$ cat config.mk
export PLATFORM = asap7
export DESIGN_NAME = led_mode_sequencer
export DESIGN_NICKNAME = d
export VERILOG_FILES = /design/src/rtl/led_pkg.sv /design/src/rtl/led_tick_prescaler.sv /design/src/rtl/led_mode_sequencer.sv
export SDC_FILE = /design/constraint.sdc
export NUM_CORES = 1
export LEC_CHECK = 0
export BUFFER_PORTS_ARGS = -buffer_cell BUFx2_ASAP7_75t_R
export CAP_MARGIN = 20
export CORE_AREA = 2.5 2.5 6.6 6.8
export CORNER = WC
export DETAILED_ROUTE_END_ITERATION = 7
export DIE_AREA = 0 0 9.1 9.3
export PLACE_DENSITY = 0.83
export SLEW_MARGIN = 20
export SYNTH_ARGS = -nofsm -noshare
export SYNTH_HDL_FRONTEND = slang
export SYNTH_SLANG_ARGS = --single-unit
$ cat constraint.sdc
# times in ps, capacitances in fF
create_clock -name clk -period 390 [get_ports clk]
set_input_delay 19.5 -clock clk [delete_from_list [all_inputs] [get_ports clk]]
set_output_delay 19.5 -clock clk [all_outputs]
set_load 5 [all_outputs]
$ cat src/rtl/led_pkg.sv
// Shared mode encoding for the LED mode sequencer and its prescaler.
package led_pkg;

    typedef enum logic [1:0] {
        LED_MODE_OFF   = 2'd0,
        LED_MODE_SOLID = 2'd1,
        LED_MODE_BLINK = 2'd2,
        LED_MODE_CHASE = 2'd3
    } led_mode_t;

    // Plain constants for the FSM so the state register stays a bare vector.
    localparam logic [1:0] ST_OFF   = 2'd0;
    localparam logic [1:0] ST_SOLID = 2'd1;
    localparam logic [1:0] ST_BLINK = 2'd2;
    localparam logic [1:0] ST_CHASE = 2'd3;

    function automatic logic [1:0] mode_advance(input logic [1:0] m);
        return m + 2'd1;
    endfunction

endpackage

$ cat src/rtl/led_tick_prescaler.sv
// Divides the tick strobe by SLOW_DIV and toggles the BLINK phase on each wrap.
module led_tick_prescaler
    import led_pkg::*;
#(
    parameter int SLOW_DIV = 4
) (
    input  logic clk,
    input  logic rst_n,
    input  logic clear,
    input  logic enable,
    input  logic tick,
    output logic phase
);

    localparam int CW = (SLOW_DIV > 1) ? $clog2(SLOW_DIV) : 1;
    localparam logic [CW-1:0] CNT_MAX = CW'(SLOW_DIV - 1);

    logic [CW-1:0] cnt_q, cnt_d;
    logic          phase_q, phase_d;

    // Clear beats enable so a tick in the entry cycle is dropped.
    always_comb begin
        cnt_d   = cnt_q;
        phase_d = phase_q;
        if (clear) begin
            cnt_d   = '0;
            phase_d = 1'b1;
        end else if (enable && tick) begin
            if (cnt_q == CNT_MAX) begin
                cnt_d   = '0;
                phase_d = ~phase_q;
            end else begin
                cnt_d = cnt_q + CW'(1);
            end
        end
    end

    always_ff @(posedge clk or negedge rst_n) begin
        if (!rst_n) begin
            cnt_q   <= '0;
            phase_q <= 1'b1;
        end else begin
            cnt_q   <= cnt_d;
            phase_q <= phase_d;
        end
    end

    assign phase = phase_q;

endmodule

$ cat src/rtl/led_mode_sequencer.sv
// Four-mode LED sequencer: OFF / SOLID / BLINK / CHASE driven by button pulses and a tick.
module led_mode_sequencer
    import led_pkg::*;
#(
    parameter int NUM_LEDS = 4,
    parameter int SLOW_DIV = 4
) (
    input  logic                clk,
    input  logic                rst_n,
    input  logic                tick,
    input  logic                btn_adv,
    input  logic                btn_off,
    output logic [NUM_LEDS-1:0] led,
    output logic [1:0]          mode,
    output logic                mode_chg
);

    logic [1:0]          state_q, state_d;
    logic [NUM_LEDS-1:0] chase_q, chase_d;
    logic                chg_q;
    logic                change;
    logic                blink_phase;

    // btn_off has priority; in OFF it is a no-op and not a transition.
    always_comb begin
        state_d = state_q;
        change  = 1'b0;
        if (btn_off) begin
            state_d = ST_OFF;
            change  = (state_q != ST_OFF);
        end else if (btn_adv) begin
            state_d = mode_advance(state_q);
            change  = 1'b1;
        end
    end

    always_comb begin
        chase_d = chase_q;
        if (change) begin
            chase_d = {{(NUM_LEDS-1){1'b0}}, 1'b1};
        end else if ((state_q == ST_CHASE) && tick) begin
            chase_d = {chase_q[NUM_LEDS-2:0], chase_q[NUM_LEDS-1]};
        end
    end

    led_tick_prescaler #(
        .SLOW_DIV (SLOW_DIV)
    ) u_prescaler (
        .clk    (clk),
        .rst_n  (rst_n),
        .clear  (change),
        .enable ((state_q == ST_BLINK) && !change),
        .tick   (tick),
        .phase  (blink_phase)
    );

    always_ff @(posedge clk or negedge rst_n) begin
        if (!rst_n) begin
            state_q <= ST_OFF;
            chase_q <= {{(NUM_LEDS-1){1'b0}}, 1'b1};
            chg_q   <= 1'b0;
        end else begin
            state_q <= state_d;
            chase_q <= chase_d;
            chg_q   <= change;
        end
    end

    // LED drive is a pure decode of flops: no input-to-output path.
    always_comb begin
        led = '0;
        case (state_q)
            ST_SOLID: led = '1;
            ST_BLINK: led = {NUM_LEDS{blink_phase}};
            ST_CHASE: led = chase_q;
            default:  led = '0;
        endcase
    end

    assign mode     = state_q;
    assign mode_chg = chg_q;

endmodule

== Word-level counts from Yosys, hierarchy flattened ==
Index checks and enable logic that the tools add are counted.
Widths: inputs -> output; s select.
Operators by class
  $add $sub $neg: 2
  equality and inequality tests: 4
  multiplexer cells: 13
  bitwise logic cells: 1
  reduce and logical (&&, ||, !) cells: 10
Operators with widths (count)
  $pmux 4 s3: 1
  $mux 2: 5
  $reduce_bool 2->1: 5
  $mux 4: 2
  $eq 2x2->1 const B: 3
  $mux 1: 5
  $add 2x1->2 const B: 2
  $logic_and 1x1->1: 3
  $eq 2x1->1 const B: 1
  $reduce_and 2->1: 1
  $logic_not 1->1: 1
  $not 1->1: 1
Word-level totals
  bits in registers: 10
  logic and storage cells: 35

== Longest topological paths before layout ==
Gate-level depths: netlist (run 1).
  depth in word-level cells: 7
  mapped depth: 5

== Modules after synthesis ==
From an unflattened synthesis (run 1), not the netlist that was laid out.
Unflattened totals
  cells, all modules: 54
  area total of the unflattened synthesis: 8.384 µm²
By module, submodules not included
  led_mode_sequencer: instances 1, cells each 38, area an instance 6.007 µm², sequential area each 2.654 µm²
  led_tick_prescaler: instances 1, cells each 16, area an instance 2.377 µm², sequential area each 1.137 µm²

== Worst setup path after synthesis (run 1) ==
OpenSTA, ideal clock, no wires.
  kind: reg-to-reg
  start: register state_q[1] (netlist: mode[1])
  end: register chase_q[1]
  data arrival time: 320.0 ps
  slack: 37.6 ps
  stages on the path, launching flop included: 6
  path buffers: 1
  period minus slack after synthesis: 352.4 ps
  cell sequence: DFFASRHQNx1 INVx5 OR3x1 OAI21x1 OA211x2 BUFx6f
On the way
  longest elaborated chain between the ends: 3
  elaborated cells between the ends (all ways): 6
RTL lines
  start: declaration: line led_mode_sequencer.sv:18  | logic [1:0] state_q, state_d;
  start signal: assignment: line led_mode_sequencer.sv:63  | state_q <= state_d;
  $reduce_bool 2->1 / $eq 2x2->1 (equally long branches): line led_mode_sequencer.sv:30, led_mode_sequencer.sv:41
  $mux 1 / $logic_and 1x1->1 (equally long branches): line led_mode_sequencer.sv:28, led_mode_sequencer.sv:41
  $mux 4 / $reduce_bool 2->1 (equally long branches)
  end signal: assignment: line led_mode_sequencer.sv:60  | chase_q <= {{(NUM_LEDS-1){1'b0}}, 1'b1};
  end signal: assignment: line led_mode_sequencer.sv:64  | chase_q <= chase_d;
  end: declaration: line led_mode_sequencer.sv:19  | logic [NUM_LEDS-1:0] chase_q, chase_d;
Several ways; a longest one is shown, not always the timed one.
A chain may end at the register's enable or synchronous reset.

== Final worst setup path (run 1) ==
  start: register state_q[0] (netlist: mode[0])
  end: output port led[2]
On the way
  longest elaborated chain between the ends: 2
  elaborated cells between the ends (all ways): 4
RTL lines
  $eq 2x2->1 / $eq 2x1->1 (equally long branches): line led_mode_sequencer.sv:72  | case (state_q)
  $pmux 4 s3 *: line led_mode_sequencer.sv:72
  end: declaration: line led_mode_sequencer.sv:13  | output logic [NUM_LEDS-1:0] led,
Mark *: on every way between the ends. The rest lies on a longest branch, timed or not.

==> flow_metrics.py, run 1 <==
metrics = {
    "min_path": {
        "hold_depth": 3,
        "hp-class": "input pin to flop",
    },
    "grt": {
        "grt_overflow": 0,
        "grt_usage_pct": 2.27,
        "grt_use_m4_pct": 1.34,
        "grt_pass1_vias": 509,
        "use_m3_pct": 3.72,
        "use_m2_pct": 4.77,
        "grt_max_degree": 11,
        "grt_pass1_wl_um": 238,
        "busiest_layer": "M2",
    },
    "cells_and_area": {
        "drive_gt1_share_pct": 38.8,
        "finalNetCount": 87,
        "syn_to_final_growth_pct": 25.0,
        "antenna_cells": 0,
    },
    "cts": {
        "h-tree-depth": 1,
        "hold_buffers": 2,
        "cts_buffers": 3,
        "post-cts-setup-buffers": 0,
        "clk_path_buf_depth": 2,
        "clkSinkCount": 10,
        "post_cts_resized": 0,
        "clock_latency_ps": 56,
        "cts_tree": "built",
        "clk_root_buffer_cell": "BUFx2",
        "clk_pin_slew_ps": 26,
    },
    "timing": {
        "fin_crit_ps": 366,
        "tightest_slew_ps": 129,
        "clock_skew_ps": 3.41,
        "finalCritPeriodShare_pct": 94.0,
        "slew_viol_final": 0,
        "setup_tns_ps": 0,
        "setup_violations": 0,
        "fmax_mhz": 2730,
        "hold_viol": 0,
        "slew_headroom_pct": 59.8,
        "finalHoldWorstSlack_ps": 3.83,
        "finalWorstSetupSlack_ps": 23.5,
        "rsz0062_at_grt": "no",
    },
    "job": {
        "maxCapViolations": 0,
    },
    "detailed_routing": {
        "first_pass_iters": 2,
        "vias_per_cell": 4.88,
        "drt_iter0_drc": 4,
        "antenna_left": 0,
        "vias": 537,
        "drc": 0,
        "wl_um": 149,
        "post_drt_wl_per_cell_um": 1.35,
    },
    "synthesis": {
        "ys_types": 20,
        "avgSynthCellArea_um2": 0.146,
        "synth_seq_area_share_pct": 45.7,
        "synth-seq-cells": 10,
        "syn_area_um2": 8.30,
        "ys_warn_count": 1,
        "syn_inst": 57,
    },
    "critical_path": {
        "crit_fanout": 5,
        "end_kind": "primary output",
        "r2r_cells": 4,
        "path_cells": "NOR2x2 -> BUFx2 -> AOI21x1 -> BUFx2",
        "critPathRequiredTime_ps": 371,
        "cpMostUsedCell": "BUFx2",
        "crit_type": "flop to primary output",
        "critPathArrivalTime_ps": 347,
        "cpPeakStageDelay_ps": 138,
        "cp-start-kind": "flop",
        "slowest_stage": "DFFASRHQNx1",
    },
    "power_and_ir_drop": {
        "power_leakage_nw": 104,
        "cellPowerDensity_mw_per_mm2": 4580,
        "finalPower_uw": 47.5,
        "ir_drop_uv": 1360,
    },
    "floorplan": {
        "initial_core_util_pct": 50.6,
        "fp.coreArea_um2": 16.4,
        "dieArea_um2": 84.6,
        "die_width_um": 9.10,
        "fp.dieH_um": 9.30,
        "rows": 15,
        "io_pins": 12,
    },
    "run_status": {
        "outcome": "finished clean",
    },
    "placed_design": {
        "place_hpwl_um": 121,
        "place_congestion": 0.482,
        "dpl_worst_slack_ps": 60.2,
        "portBuffers": 11,
    },
}
==> power by group <==
part | leakage [nW] | switching (mW) | total [mW] | internal, mW
sequential | 21.8 | 0.00168 | 0.0190 | 0.0173
combinational | 79.6 | 0.00949 | 0.0154 | 0.00585
clock | 2.83 | 0.00697 | 0.0131 | 0.00614
==> cell usage in the layout, fill, tap and decap left out, drive strengths merged <==
cell       instances
AND2               3
AND3               3
AO21               3
AOI21              5
BUF               17
DFFASRHQN         10
INV               12
NAND2              5
NOR2               1
OA21               2
OA211              3
OAI21              1
OR3                1
OR5                1
TIEHI             10
XNOR2              3
==> layer usage <==
layer / up-vias / routed length, µm / part of all wire (%)
M1: 213 / - / -
M2: 296 / 57 / 38
M3: 23 / 66 / 44
M4: 5 / 19 / 13
M5: 0 / 5 / 3.4
M6: 0 / 0 / 0
M7: - / 0 / 0
==> through the flow <==
stage	instance area, µm²	utilization, %	std cells
6_report	10.4	63.2	110
3_3_place_gp	10.0	61.0	105
4_1_cts	10.4	63.2	110
5_1_grt	10.4	63.2	110
2_1_floorplan	8.69	-	66
3_5_place_dp	10.0	61.0	105
==> sequential cells by signal, indices dropped and copies added, names as in the netlist <==
register	cells
chase_q	4
mode	2
u_prescaler.cnt_q	2
mode_chg	1
u_prescaler.phase	1
==> worst max-delay path, delay by kind of cell, from the launching register on <==
family	cells	cell delay, ps
and+or+nand+nor	1	39
DFF	1	138
buffers and inverters	2	93
AOI/OAI and AO/OA	1	20
==> final cells by class <==
type                            instances  area, µm²
Inverter                               12      0.700
Sequential cell                        10       3.79
Tie cell                               10      0.437
Multi-Input combinational cell         31       3.32
Tap cell                               30      0.875
Fill cell                             101       6.04
Timing Repair Buffer                   14       1.02
Clock buffer                            3      0.219
==> Yosys cell counts, drive strengths merged <==
master | count | area (µm²)
NAND2 | 5 | 0.437
BUF | 3 | 0.437
INV | 12 | 0.700
AO21 | 3 | 0.262
XNOR2 | 3 | 0.496
AND2 | 3 | 0.262
NOR2 | 1 | 0.146
OA21 | 2 | 0.204
TIEHI | 1 | 0.0437
DFFASRHQN | 10 | 3.79
AND3 | 3 | 0.262
OA211 | 3 | 0.350
OR5 | 1 | 0.117
AOI21 | 5 | 0.583
OR3 | 1 | 0.0875
OAI21 | 1 | 0.117
==> path summary, 6_finish.rpt <==
check	start	to	slack, ps
max in group asynchronous	rst_n	chase_q[0]	331
min	btn_off	mode[1]	4
max	mode[0]	led[2]	24
min reg2reg	u_prescaler.phase	u_prescaler.phase	113
min in group asynchronous	rst_n	chase_q[2]	10
max reg2reg	mode[0]	u_prescaler.cnt_q[1]	58
==> logic make-up (layout without fill, tap and decap cells) <==
logic type	count (synthesis)	after routing	synth area share, %
flops	10	10	45.7
simple gates	14	14	15.8
buf+inv	15	29	13.7
xor+xnor	3	3	5.98
compound gates	14	14	18.3
other cells	1	10	0.527
Power figures use the tool's default switching activity.
==> run 2, diff against run 1 <==
ABC_AREA = 1   (was default)
CORE_AREA = default   (was 2.5 2.5 6.6 6.8)
CORE_MARGIN = 2.5   (was default)
CORE_UTILIZATION = 54   (was default)
DIE_AREA = default   (was 0 0 9.1 9.3)
PLACE_DENSITY = 0.86   (was 0.83)
==> run 2 against run 1 <==
Effect of this change: worst hold slack worse by 0.93 ps; design area grew 14%; critical endpoint is now led[1]; routed wire length increased by 11%; highest routed layer unchanged; global-route usage up 0.34 points; via count up 17%.
==> flow_metrics.py, run 2 <==
metrics = {
    "run_status": {
        "outcome": "finished clean",
    },
    "synthesis": {
        "ys_types": 22,
        "synth-async-reset-ratio_pct": 100,
        "yosys_most_used_dff": "DFFASRHQNx1",
        "synth_area_leader_cell": "DFFASRHQNx1",
        "synth_seq_area_share_pct": 39.3,
        "avgSynthCellArea_um2": 0.136,
        "syn_inst": 71,
        "yosysMostFrequentCell": "NAND2x1",
        "synthDominantCellAreaShare_pct": 39.3,
        "syn_area_um2": 9.64,
        "synth_common_cells": "NAND2x1 (12), DFFASRHQNx1 (10), INVx1 (9)",
        "synth-seq-cells": 10,
        "ys_warn_count": 1,
        "yosys-top-cells-area": "DFFASRHQNx1 (39%), NAND2x1 (11%), AOI21x1 (9.7%), OAI21x1 (4.8%), AO21x1 (4.5%)",
    },
    "timing": {
        "slew_headroom_pct": 67.3,
        "finalCritPeriodShare_pct": 94.7,
        "tightest_slew_ps": 105,
        "fmax_mhz": 2710,
        "hold_viol": 0,
        "finalWorstSetupSlack_ps": 20.7,
        "setup_tns_ps": 0,
        "slew_viol_final": 0,
        "setup_violations": 0,
        "rsz0062_at_grt": "no",
        "fin_crit_ps": 369,
        "clock_skew_ps": 4.08,
        "finalHoldWorstSlack_ps": 2.90,
    },
    "cts": {
        "clock_latency_ps": 58,
        "clkSinkCount": 10,
        "clk_path_buf_depth": 2,
        "cts_tree": "built",
        "h-tree-depth": 1,
        "clk_root_buffer_cell": "BUFx2",
        "clk_pin_slew_ps": 31,
        "cts_buffers": 3,
    },
    "detailed_routing": {
        "wl_m4_um": 17,
        "vias_per_cell": 5.07,
        "post_drt_wl_per_cell_um": 1.34,
        "first_pass_iters": 2,
        "antenna_left": 0,
        "drt_iter0_drc": 7,
        "drc": 0,
        "vias": 629,
        "wl_um": 166,
        "m2_length_um": 61,
        "wl_m3_um": 78,
    },
    "grt": {
        "grt_usage_pct": 2.60,
        "grt_pass1_wl_um": 283,
        "grt_pass1_vias": 610,
        "grt_max_degree": 11,
        "grt_overflow": 0,
    },
    "cells_and_area": {
        "antenna_cells": 0,
        "final_area_um2": 11.9,
        "final_common_cell": "BUFx2",
        "final_cell_mix": "BUFx2 (17), NAND2x1 (12), DFFASRHQNx1 (10), TIEHIx1 (10), INVx1 (9)",
        "nFillCells": 104,
        "drive_gt1_share_pct": 31.3,
        "finalNetCount": 102,
        "largest_reg_flops": 4,
        "syn_to_final_growth_pct": 23.2,
        "regMostFlops": "chase_q",
    },
    "critical_path": {
        "end_kind": "primary output",
        "slowest_stage": "DFFASRHQNx1",
        "cpPeakStageDelay_ps": 84,
        "path_cells": "BUFx3 -> INVx8 -> OR3x1 -> NAND2x1 -> BUFx2",
        "crit_buf_inv": 3,
        "critPathArrivalTime_ps": 350,
        "cp-start-kind": "flop",
        "crit_fanout": 9,
        "crit_family": "buffers and inverters",
        "crit_type": "flop to primary output",
        "critPathRequiredTime_ps": 371,
    },
    "job": {
        "maxCapViolations": 0,
    },
    "power_and_ir_drop": {
        "finalPower_uw": 62.0,
        "cellPowerDensity_mw_per_mm2": 5220,
        "ir_drop_uv": 1790,
        "power_leakage_nw": 114,
    },
    "placed_design": {
        "portBuffers": 11,
        "place_hpwl_um": 145,
        "place_congestion": 0.480,
        "dpl_worst_slack_ps": 54.8,
        "placed_area_um2": 11.2,
    },
    "min_path": {
        "hp-class": "input pin to flop",
    },
    "floorplan": {
        "initial_core_util_pct": 61.3,
        "io_pins": 12,
        "dieArea_um2": 85.1,
        "die_width_um": 9.22,
        "fp.dieH_um": 9.22,
        "rows": 14,
        "fp.coreArea_um2": 15.7,
    },
}
==> run 2: changes by cell type in the layout (fill, tap and decap cells not counted), sizes merged, moves of 2 or more <==
| cell | delta |
|---|---|
| OR2 | +2 |
| NOR2 | +4 |
| XNOR2 | -3 |
| OAI21 | +3 |
| AOI21 | +3 |
| OA211 | -3 |
| AND3 | -3 |
| NAND2 | +8 |
| AO21 | +2 |
| BUF | +2 |
| OR3 | +2 |
==> run 2: area by class of cell <==
type                    count  area, µm²  area share, %
clock buffers               4      0.394           3.32
inverters                  12      0.671           5.65
multi-input cells          45       4.65           39.2
flip-flops and latches     10       3.79           31.9
well taps                  28      0.816           6.88
tie cells                  10      0.437           3.69
repair buffers             15       1.11           9.34
==> run 2: per-stage QoR <==
stage,cells,utilization [%]
3_5_place_dp,117,71.5
2_1_floorplan,80,-
5_1_grt,124,75.5
6_report,124,75.5
3_3_place_gp,117,71.5
4_1_cts,123,75.0
==> run 2: layer usage <==
| layer | global-route usage, % | up-vias | share of wire (%) |
|---|---|---|---|
| M3 | 4.70 | 29 | 47 |
| M5 | 1.42 | 0 | 5.4 |
| M4 | 1.64 | 8 | 10 |
| M7 | 0 | - | 0 |
| M6 | 0 | 0 | 0 |
| M1 | - | 260 | - |
| M2 | 5.05 | 332 | 37 |
==> run 2: cells by family after synthesis <==
logic type	share of synthesized area, %
flip-flops	39.3
buffers and inverters	12.0
other	0.454
AND/OR/NAND/NOR	26.9
AO/OA/AOI/OAI	21.3
==> run 2: path summary, 6_finish.rpt <==
path	from	end	slack, ps	depth (start not counted)
hold reg to reg	u_prescaler.cnt_q[1]	u_prescaler.cnt_q[1]	85	1
setup reg to reg	mode[0]	u_prescaler.cnt_q[1]	71	5
max in group asynchronous	rst_n	chase_q[0]	313	4
hold / removal	btn_off	mode_chg	3	2
min in group asynchronous	rst_n	chase_q[2]	25	4
setup / recovery	mode[0]	led[1]	21	5
==> run 2: what timing repair did <==
| item | in CTS | in global routing |
|---|---|---|
| setup buffers | 0 | 0 |
| endpoints found under the setup margin | 1 | 0 |
| hold buffers | 2 | 1 |
| resized for setup | 1 | 0 |
| hold endpoints to repair | 10 | 3 |
==> run 2: where the power goes <==
part	internal, mW	switching, mW
clock network	0.0128	0.00815
logic	0.00671	0.0129
registers	0.0196	0.00169
total	0.0391	0.0228
==> run 3, diff against run 2 <==
REMOVE_ABC_BUFFERS = 1   (was default)
==> run 3 against run 2 <==
Effect of this change: core utilization is the same; first-iteration DRC count grew to 3.7 times the previous value; sequential cell count is the same; clock power is essentially flat; largest power group unchanged; largest cell class unchanged; combinational power is essentially flat; total power grew 0.20%; die area is the same; global-route usage shrank 0.18 points; worst setup slack gained 6.3 ps.
==> flow_metrics.py, run 3 (same netlist as run 2, synthesis figures left out) <==
metrics = {
    "grt": {
        "grt_use_m4_pct": 1.13,
        "grt_usage_pct": 2.42,
        "grt_pass1_vias": 594,
        "use_m3_pct": 4.35,
        "grt_pass1_wl_um": 264,
        "use_m2_pct": 5.17,
        "grt_max_degree": 11,
        "busiest_layer": "M2",
        "grt_overflow": 0,
    },
    "critical_path": {
        "crit_fanout": 7,
        "crit_type": "flop to primary output",
        "critPathArrivalTime_ps": 343,
        "critPathRequiredTime_ps": 371,
        "cp-start-kind": "flop",
        "end_kind": "primary output",
        "crit_path_start": "mode[0]",
        "reg2reg_from": "mode[0]",
    },
    "cells_and_area": {
        "multi_input_area_um2": 4.65,
        "regMostFlops": "chase_q",
        "syn_to_final_growth_pct": 23.2,
        "final_common_cell": "BUFx2",
        "nFillCells": 89,
        "final_cell_mix": "BUFx2 (17), NAND2x1 (12), DFFASRHQNx1 (10), TIEHIx1 (10), INVx1 (9)",
        "seq_area_um2": 3.79,
        "largest_reg_flops": 4,
        "drive_gt1_share_pct": 31.3,
        "finalNetCount": 102,
        "antenna_cells": 0,
    },
    "timing": {
        "rsz0062_at_grt": "no",
        "tightest_slew_ps": 110,
        "finalCritPeriodShare_pct": 93.1,
        "setup_violations": 0,
        "setup_tns_ps": 0,
        "slew_headroom_pct": 65.6,
        "slew_viol_final": 0,
        "hold_viol": 0,
        "fmax_mhz": 2760,
        "clock_skew_ps": 4.02,
        "fin_crit_ps": 363,
    },
    "floorplan": {
        "dieArea_um2": 85.1,
        "initial_core_util_pct": 61.3,
        "rows": 14,
        "io_pins": 12,
        "fp.coreArea_um2": 15.7,
        "fp.dieH_um": 9.22,
        "die_width_um": 9.22,
    },
    "cts": {
        "post_cts_resized": 0,
        "clk_pin_slew_ps": 31,
        "cts_tree": "built",
        "clk_path_buf_depth": 2,
        "clkSinkCount": 10,
        "cts_buffers": 3,
        "clock_latency_ps": 58,
        "h-tree-depth": 1,
        "clk_root_buffer_cell": "BUFx2",
    },
    "detailed_routing": {
        "antenna_left": 0,
        "vias": 625,
        "drc": 0,
        "wl_m3_um": 74,
        "wl_m4_um": 12,
        "vias_per_cell": 5.04,
        "post_drt_wl_per_cell_um": 1.31,
        "drt_iter0_drc": 26,
        "first_pass_iters": 2,
        "wl_um": 162,
        "m2_length_um": 66,
    },
    "run_status": {
        "outcome": "finished clean",
    },
    "power_and_ir_drop": {
        "cellPowerDensity_mw_per_mm2": 5240,
        "finalPower_uw": 62.1,
        "ir_drop_uv": 1690,
        "power_leakage_nw": 114,
    },
    "placed_design": {
        "place_congestion": 0.482,
        "place_hpwl_um": 135,
        "portBuffers": 11,
    },
    "job": {
        "maxCapViolations": 0,
    },
    "min_path": {
        "hp-class": "input pin to asynchronous set/reset pin",
    },
}
==> run 3: cell counts in the layout (fill, tap and decap cells not counted) <==
No cell type changed its count.
==> run 3: power by group <==
group          internal (mW)  total, mW  switching, mW
Combinational        0.00680     0.0195         0.0126
Sequential            0.0196     0.0216        0.00202
Clock                 0.0128     0.0210        0.00815
==> run 3: per-layer routing <==
| layer | part of all wire (%) | up-vias |
|---|---|---|
| M6 | 0 | 0 |
| M2 | 41 | 328 |
| M4 | 7.4 | 9 |
| M3 | 46 | 28 |
| M5 | 6.2 | 0 |
| M7 | 0 | - |
| M1 | - | 260 |
==> run 3: timing repair <==
action,CTS,global route
hold endpoints to repair,10,0
setup buffers,1,0
hold buffers,2,0
endpoints found under the setup margin,4,0
==> run 3: worst max-delay path, stage by stage (launching register included) <==
cell         delay [ps]
DFFASRHQNx1         128
BUFx3                55
AO21x1               37
NAND2x1              19
BUFx2                45
==> run 3: worst paths after layout <==
check                                       end  slack (ps)  cells after the start
max                                      led[1]          27                      4
min                                  chase_q[2]           3                      3
max reg2reg                   u_prescaler.phase          33                      5
min reg2reg                u_prescaler.cnt_q[1]          85                      1
max in group asynchronous     u_prescaler.phase         337                      3
min in group clk                       mode_chg           6                      2
==> run 3: metrics by stage <==
stage / utilization [%] / cells / instance area [µm²] / worst slack, ps / hold WS (ps)
5_1_grt: 75.5 / 124 / 11.9 / 14.5 / 1.26
6_report: 75.5 / 124 / 11.9 / 27.1 / 2.97
3_3_place_gp: 71.5 / 117 / 11.2 / 48.1 / 28.4
3_5_place_dp: 71.5 / 117 / 11.2 / 43.9 / 28.4
4_1_cts: 75.5 / 124 / 11.9 / 24.7 / 3.18
2_1_floorplan: - / 77 / 9.55 / 43.1 / -23.3
==> run 3: cell type report <==
class,count,share of cell area [%]
multi-input combinational,45,39.2
tap,28,6.88
clock buffer,4,3.32
tie,10,3.69
inverter,12,5.65
timing repair buffer,15,9.34
sequential,10,31.9
